==> src/rtl/fetch_redirect_ctrl_pkg.sv <==
// Shared types and defaults for the fetch next-PC / redirect controller.
package fetch_redirect_ctrl_pkg;

  localparam int unsigned PC_MSB              = 31;
  localparam int unsigned DRAIN_CYCLES_DFLT   = 3;
  localparam int unsigned DRAIN_CNT_W         = 4;

  typedef logic [PC_MSB:0] pc_t;

  typedef enum logic [1:0] {
    RUN    = 2'd0,
    SHADOW = 2'd1,
    DRAIN  = 2'd2
  } redirect_state_t;

endpackage

==> src/rtl/fetch_redirect_ctrl_drain_counter.sv <==
// Loadable down-counter; tc_o is registered and high while the count equals 1.
module fetch_redirect_ctrl_drain_counter #(
  parameter int unsigned CNT_W = 4
) (
  input  logic             clk,
  input  logic             reset,
  input  logic             load_i,
  input  logic [CNT_W-1:0] load_val_i,
  input  logic             dec_i,
  output logic             tc_o
);

  logic [CNT_W-1:0] cnt_q, cnt_d;
  logic             tc_q;

  // Load has priority; decrement saturates at zero.
  always_comb begin
    cnt_d = cnt_q;
    if (load_i) begin
      cnt_d = load_val_i;
    end else if (dec_i && (cnt_q != '0)) begin
      cnt_d = cnt_q - CNT_W'(1);
    end
  end

  always_ff @(posedge clk) begin
    if (reset) begin
      cnt_q <= '0;
      tc_q  <= 1'b0;
    end else begin
      cnt_q <= cnt_d;
      tc_q  <= (cnt_d == CNT_W'(1));
    end
  end

  assign tc_o = tc_q;

endmodule

==> src/rtl/fetch_redirect_ctrl.sv <==
// Fetch PC register and redirect arbitration: commit redirect > rename misdirect > stall > prediction.
module fetch_redirect_ctrl
  import fetch_redirect_ctrl_pkg::*;
#(
  parameter int unsigned     WIDTH        = 31,
  parameter logic [WIDTH:0]  RESET_PC     = '0,
  parameter int unsigned     DRAIN_CYCLES = DRAIN_CYCLES_DFLT
) (
  input  logic             clk,
  input  logic             reset,
  input  logic             fetchStall,
  input  logic [WIDTH:0]   predictedPC,
  input  logic             misdirect,
  input  logic [WIDTH:0]   validAddress,
  input  logic             commitRedirect,
  input  logic [WIDTH:0]   commitTarget,
  output logic [WIDTH:0]   PC,
  output logic             pcValid,
  output logic             flushFront,
  output logic             flushAll,
  output logic             busy
);

  redirect_state_t state_q, state_d;
  logic [WIDTH:0]  pc_q, pc_d;
  logic            pc_valid_q, pc_valid_d;
  logic            flush_front_q, flush_front_d;
  logic            flush_all_q, flush_all_d;
  logic            busy_q, busy_d;
  logic            cnt_load, cnt_dec, cnt_tc;
  logic            advance;

  fetch_redirect_ctrl_drain_counter #(
    .CNT_W (DRAIN_CNT_W)
  ) u_drain_counter (
    .clk        (clk),
    .reset      (reset),
    .load_i     (cnt_load),
    .load_val_i (DRAIN_CNT_W'(DRAIN_CYCLES)),
    .dec_i      (cnt_dec),
    .tc_o       (cnt_tc)
  );

  // PC only moves on once the current PC has actually been presented as a valid fetch.
  assign advance = pc_valid_q && !fetchStall;

  always_comb begin
    state_d       = state_q;
    pc_d          = pc_q;
    flush_front_d = 1'b0;
    flush_all_d   = 1'b0;
    cnt_load      = 1'b0;
    cnt_dec       = 1'b0;

    if (commitRedirect) begin
      pc_d          = commitTarget;
      flush_front_d = 1'b1;
      flush_all_d   = 1'b1;
      cnt_load      = 1'b1;
      state_d       = DRAIN;
    end else begin
      case (state_q)
        RUN: begin
          if (misdirect) begin
            pc_d          = validAddress;
            flush_front_d = 1'b1;
            state_d       = SHADOW;
          end else if (advance) begin
            pc_d = predictedPC;
          end
        end
        SHADOW: begin
          state_d = RUN;
          if (advance) begin
            pc_d = predictedPC;
          end
        end
        DRAIN: begin
          cnt_dec = 1'b1;
          if (cnt_tc) begin
            state_d = RUN;
          end
        end
        default: state_d = RUN;
      endcase
    end

    pc_valid_d = (state_d != DRAIN);
    busy_d     = (state_d != RUN);
  end

  always_ff @(posedge clk) begin
    if (reset) begin
      state_q       <= RUN;
      pc_q          <= RESET_PC;
      pc_valid_q    <= 1'b0;
      flush_front_q <= 1'b0;
      flush_all_q   <= 1'b0;
      busy_q        <= 1'b0;
    end else begin
      state_q       <= state_d;
      pc_q          <= pc_d;
      pc_valid_q    <= pc_valid_d;
      flush_front_q <= flush_front_d;
      flush_all_q   <= flush_all_d;
      busy_q        <= busy_d;
    end
  end

  assign PC         = pc_q;
  assign pcValid    = pc_valid_q;
  assign flushFront = flush_front_q;
  assign flushAll   = flush_all_q;
  assign busy       = busy_q;

endmodule

==> config.mk <==
export PLATFORM = ihp-sg13g2
export DESIGN_NAME = fetch_redirect_ctrl
export DESIGN_NICKNAME = d
export VERILOG_FILES = /design/src/rtl/fetch_redirect_ctrl_pkg.sv /design/src/rtl/fetch_redirect_ctrl_drain_counter.sv /design/src/rtl/fetch_redirect_ctrl.sv
export SDC_FILE = /design/constraint.sdc
export NUM_CORES = 1
export LEC_CHECK = 0
export BUFFER_PORTS_ARGS = -buffer_cell sg13g2_buf_2
export CAP_MARGIN = 5
export CORE_MARGIN = 24
export CORE_UTILIZATION = 47
export DETAILED_ROUTE_END_ITERATION = 6
export PLACE_DENSITY = 0.92
export SETUP_SLACK_MARGIN = 0.5
export SKIP_LAST_GASP = 1
export SLEW_MARGIN = 30
export SYNTH_ARGS = -nofsm -noshare
export SYNTH_HDL_FRONTEND = slang
export SYNTH_SLANG_ARGS = --single-unit
==> constraint.sdc <==
create_clock -name clk -period 1.05 [get_ports clk]
set_input_delay 0.105 -clock clk [delete_from_list [all_inputs] [get_ports clk]]
set_output_delay 0.105 -clock clk [all_outputs]
set_load 0.02 [all_outputs]
==> results.toml, run 1 <==
[status]
status = "completed"

[power_and_ir_drop]
powerDensity_nw_per_um2 = 560
p_leak_nw = 167
p_clk_frac = 0.186
ir_worst_vdd_mv = 6.07
p_comb_frac = 0.189
total_power_w = 0.00386
power.share.switching = 0.193
seq_power_share = 0.625
switchingPower_w = 0.000746
internal-power_w = 0.00312

[die]
fp.dieW_um = 141
start_util = 0.486
taps = 0
row_count = 24
fp.dieArea_um2 = 20000
core-area_um2 = 8450
fp.dieH_um = 141
ios = 137

[cts]
cts_tree = "done"
cts_buffers = 9
clk_pin_slew_ns = 0.05
root_buffer = "buf_4"
cts_max_level = 3
clockBufferDepth = 2
clock_latency_ns = 0.23
clock_sinks = 43

[layout]
area_growth_pct = 68.1
num-fill-cells = 338
drive_above_1_share = 0.466
n_antenna_cell = 0
fin_nets = 577

[setup_path]
cp-start-kind = "register"
crit_chain = "inv_4 -> o21ai_1 -> and2_2 -> buf_4 -> a221oi_1 -> o21ai_1"
max_stage_delay_ns = 0.21
crit_arrival_ns = 1.09
critPathRequiredTime_ns = 1.14
cp_num_buf_inv = 2
crit_slowest_cell = "dfrbpq_2"
cpMostUsedCell = "o21ai_1"
endpoint_kind = "register"
path_class = "register to register"
path_max_fanout = 8
cp_top_family = "compound AO/OA/AOI/OAI gates"

[drt]
ant_nets = 0
totalWireLength_mm = 13.6
drtPass1Iterations = 4
detail_route.vias_per_cell = 5.38
vias = 2576
drt-initial-drc-count = 273
wire_per_inst_um = 28.3
drc = 0

[synth]
yosys.area.top_type_share = 0.513
synth_area_leader_cell = "dfrbpq_1"
synth_top_flop_cell = "dfrbpq_1"
syn_avg_cell_area_um2 = 17.4
yosysUniqueCellTypes = 25
synth_common_cells = "43 x dfrbpq_1, 38 x o21ai_1, 36 x and2_1"
synthTopCellsByArea = "dfrbpq_1 51%, a221oi_1 11%, o21ai_1 8.4%, and2_1 8.0%, nand2_1 5.8%"
synth_cells = 236
synth_seq_cells = 43
ys_seq_area_frac = 0.513
yosysMostFrequentCell = "dfrbpq_1"
synth_warnings = 1
synth.cell_area_um2 = 4100

[timing]
setup_viol = 0
fin_ws_ns = 0.0509
min_period_over_period = 0.951
slew_headroom = 0.937
slew_viol_final = 0
tightest_slew_ns = 0.157
rsz0062_at_grt = "true"
fmax_mhz = 1000
fin_crit_ns = 0.999
hold_viol = 0
fanout_violations = 0
fin_worst_skew_ns = 0.00788

[place]
portBuffers = 136
preCtsSetupSlack_ns = -0.0227
hpwl_mm = 10.0
routabilityCongestion = 0.609

[global_routing]
grt_first_pass_wirelength_mm = 19.4
grt_antenna_before_repair = 0
grtUsageTotal = 0.0908
grt_pass1_vias = 2619
gr-total-overflow = 0
grt_max_degree = 9

[run]
maxCapViolations = 0

[hold_path]
min_path_type = "input port to register"
[final timing paths]
path	startpoint	to	slack, ns	cells after the start
max	state_q[0]	PC[28]	0.05	6
min	reset	flushAll	0.04	2
max reg2reg	state_q[0]	PC[28]	0.05	6
min reg2reg	PC[27]	PC[27]	0.30	2
[layout by cell type, fill, tap and decap left out, drive strengths merged]
| cell type | n |
|---|---|
| buf | 214 |
| tiehi | 43 |
| dfrbpq | 43 |
| o21ai | 38 |
| and2 | 36 |
| nand2 | 34 |
| a221oi | 32 |
| nor2 | 11 |
| inv | 10 |
| a21oi | 8 |
| nor3 | 5 |
| nand2b | 3 |
| or2 | 1 |
| nor4 | 1 |
[layout make-up]
type | instances | area (um^2) | area share
Clock buffer | 9 | 131 | 0.0189
Sequential cell | 43 | 2170 | 0.315
Inverter | 5 | 34.5 | 0.00500
Clock inverter | 5 | 27.2 | 0.00394
Multi-Input combinational cell | 169 | 1690 | 0.245
Tie cell | 43 | 312 | 0.0452
Timing Repair Buffer | 205 | 2530 | 0.367
[worst register-to-register path: cells and delay by family, from the launching register on]
| kind | cells | stage delay (ns) |
|---|---|---|
| AO/OA/AOI/OAI | 3 | 0.32 |
| flip-flops | 1 | 0.21 |
| buffers and inverters | 2 | 0.16 |
| AND/OR/NAND/NOR | 1 | 0.16 |
[stage by stage]
step	setup TNS, ns	util	cell area, um^2	std cells	hold WS [ns]
finish	0	0.817	6900	479	0.0394
global route	-0.149	0.817	6900	479	0.0197
CTS	0	0.796	6720	468	0.0245
detailed placement	-0.0944	0.673	5690	426	0.269
global placement	-0.00357	0.673	5690	426	0.268
floorplan	0	-	4420	278	0.158
[sequential cells by signal (all words and copies together) (netlist names)]
register and cells:
PC 32, busy 1, flushAll 1, flushFront 1
pcValid 1, state_q 2, u_drain_counter.cnt_q 4, u_drain_counter.tc_o 1
[routing by layer]
layer	wire [um]	global-route usage
Metal5	0	0
Metal4	700	0.00680
Metal3	4950	0.115
Metal2	7920	0.260
[kinds of logic after synthesis]
logic type,count (synthesis),share of synthesized area
flops,43,0.513
other cells,1,0.00177
simple gates,91,0.188
buf+inv,23,0.0809
compound gates,78,0.216
[power by group through the flow]
stage | combinational [W] | sequential, W | clock [W]
final | 0.000729 | 0.00241 | 0.000720
after global routing | 0.000783 | 0.00242 | 0.000805
after CTS | 0.000678 | 0.00241 | 0.000725
after detailed placement | 0.000515 | 0.00240 | 0
after global placement | 0.000499 | 0.00239 | 0
after floorplan | 0.000193 | 0.00244 | 0
[repair_timing]
| item | 4_1_cts | 5_1_grt |
|---|---|---|
| gates resized for setup | 86 | 16 |
| hold buffers | 0 | 0 |
| setup buffers | 28 | 11 |
| pin swaps | 28 | 21 |
| endpoints found under the setup margin | 78 | 78 |
No activity file was read; power rests on OpenSTA's default activity.
==> run 2, diff against run 1 <==
- clock period: 1.05 -> 1.1 ns (I/O delays scaled with it)
==> results.toml, run 2 (synthesis results as in run 1) <==
[timing]
fin_ws_ns = 0.0768
setup_viol = 0
fmax_mhz = 977
fanout_violations = 0
slew_viol_final = 0
fin_crit_ns = 1.02
fin_worst_skew_ns = 0.00525
hold_viol = 0
rsz0062_at_grt = "true"
slew_headroom = 0.934
setup_tns_ns = 0
tightest_slew_ns = 0.165
min_period_over_period = 0.930

[cts]
root_buffer = "buf_4"
cts_hold_buf = 0
cts_max_level = 3
clockBufferDepth = 2
cts_tree = "done"
clock_latency_ns = 0.22
clk_pin_slew_ns = 0.04
cts_buffers = 9
clock_sinks = 43

[power_and_ir_drop]
p_leak_nw = 171
total_power_w = 0.00366
internal-power_w = 0.00297
p_clk_frac = 0.186
power.share.switching = 0.189
powerDensity_nw_per_um2 = 531
switchingPower_w = 0.000692
ir_worst_vdd_mv = 7.90
p_comb_frac = 0.184
seq_power_share = 0.630

[drt]
drc = 0
totalWireLength_mm = 13.4
vias = 2566
detail_route.vias_per_cell = 5.32
drt-initial-drc-count = 233
drtPass1Iterations = 4
wire_per_inst_um = 27.7
ant_nets = 0

[die]
fp.dieArea_um2 = 20000
row_count = 24
ios = 137
core-area_um2 = 8450
fp.dieH_um = 141
start_util = 0.486
fp.dieW_um = 141
taps = 0

[layout]
n_antenna_cell = 0
final_common_cell = "buf_2"
largest_reg_flops = 32
post-route-util = 0.816
drive_above_1_share = 0.467
instances_no_fill = 482
area_growth_pct = 67.9
final_cell_mix = "114 x buf_2, 43 x tiehi, 42 x buf_1, 41 x buf_8, 38 x o21ai_1"
fin_nets = 579

[status]
status = "completed"

[setup_path]
cp-start-kind = "register"
critPathRequiredTime_ns = 1.20
endpoint_kind = "register"
path_class = "register to register"
crit_arrival_ns = 1.12
worst_r2r_path_depth = 7
path_max_fanout = 8

[global_routing]
grt_pass1_vias = 2643
gr-total-overflow = 0
grt_max_degree = 9
grt_first_pass_wirelength_mm = 19.5
grtUsageTotal = 0.0906
grt_antenna_before_repair = 0

[place]
dp_cells = 421
portBuffers = 136
hpwl_mm = 9.95
preCtsSetupSlack_ns = -0.0336
routabilityCongestion = 0.599

[hold_path]
min_path_type = "input port to register"
holdPathStages = 2

[run]
maxCapViolations = 0
-- run 2: final cells by class --
type	instances	area [um^2]
multi-input combinational	169	1690
clock buffer	10	138
clock inverter	5	27.2
inverter	5	34.5
fill	321	1550
sequential	43	2170
timing repair buffer	207	2520
tie	43	312
-- run 2: worst paths after layout --
kind                   start  endpoint  slack, ns
setup / recovery  state_q[0]    PC[10]       0.08
hold / removal         reset  flushAll       0.04
setup reg to reg  state_q[0]    PC[10]       0.08
hold reg to reg        PC[2]     PC[2]       0.30
-- run 2: metrics by stage --
stage               cell area [um^2]  hold WS (ns)
finish                          6890        0.0388
global route                    6890        0.0147
detailed placement              5580         0.268
global placement                5580         0.270
floorplan                       4410         0.163
CTS                             6780        0.0291
-- run 2: layer usage --
layer	GRT usage	vias up	wire, um
Metal4	0.00984	0	603
Metal5	0	-	0
Metal1	-	1330	-
Metal3	0.119	72	5040
Metal2	0.250	1164	7720
-- run 2: what timing repair did --
item,4_1_cts,5_1_grt
pin swaps,24,11
resized for setup,89,13
setup buffers,42,4
setup endpoints to repair,77,78
-- run 2: critical path, cell delays in order (launching register included) --
cell and delay, ns:
dfrbpq_2 0.21, inv_4 0.03, o21ai_1 0.11, nor2_1 0.08
buf_2 0.11, buf_4 0.11, a221oi_1 0.16, o21ai_1 0.09
-- run 2: power by group through the flow --
| stage | Clock (W) | Combinational (W) | Sequential (W) |
|---|---|---|---|
| floorplan | 0 | 0.000184 | 0.00233 |
| global placement | 0 | 0.000451 | 0.00229 |
| detailed placement | 0 | 0.000467 | 0.00229 |
| CTS | 0.000686 | 0.000644 | 0.00230 |
| global route | 0.000765 | 0.000728 | 0.00231 |
| finish | 0.000680 | 0.000673 | 0.00230 |
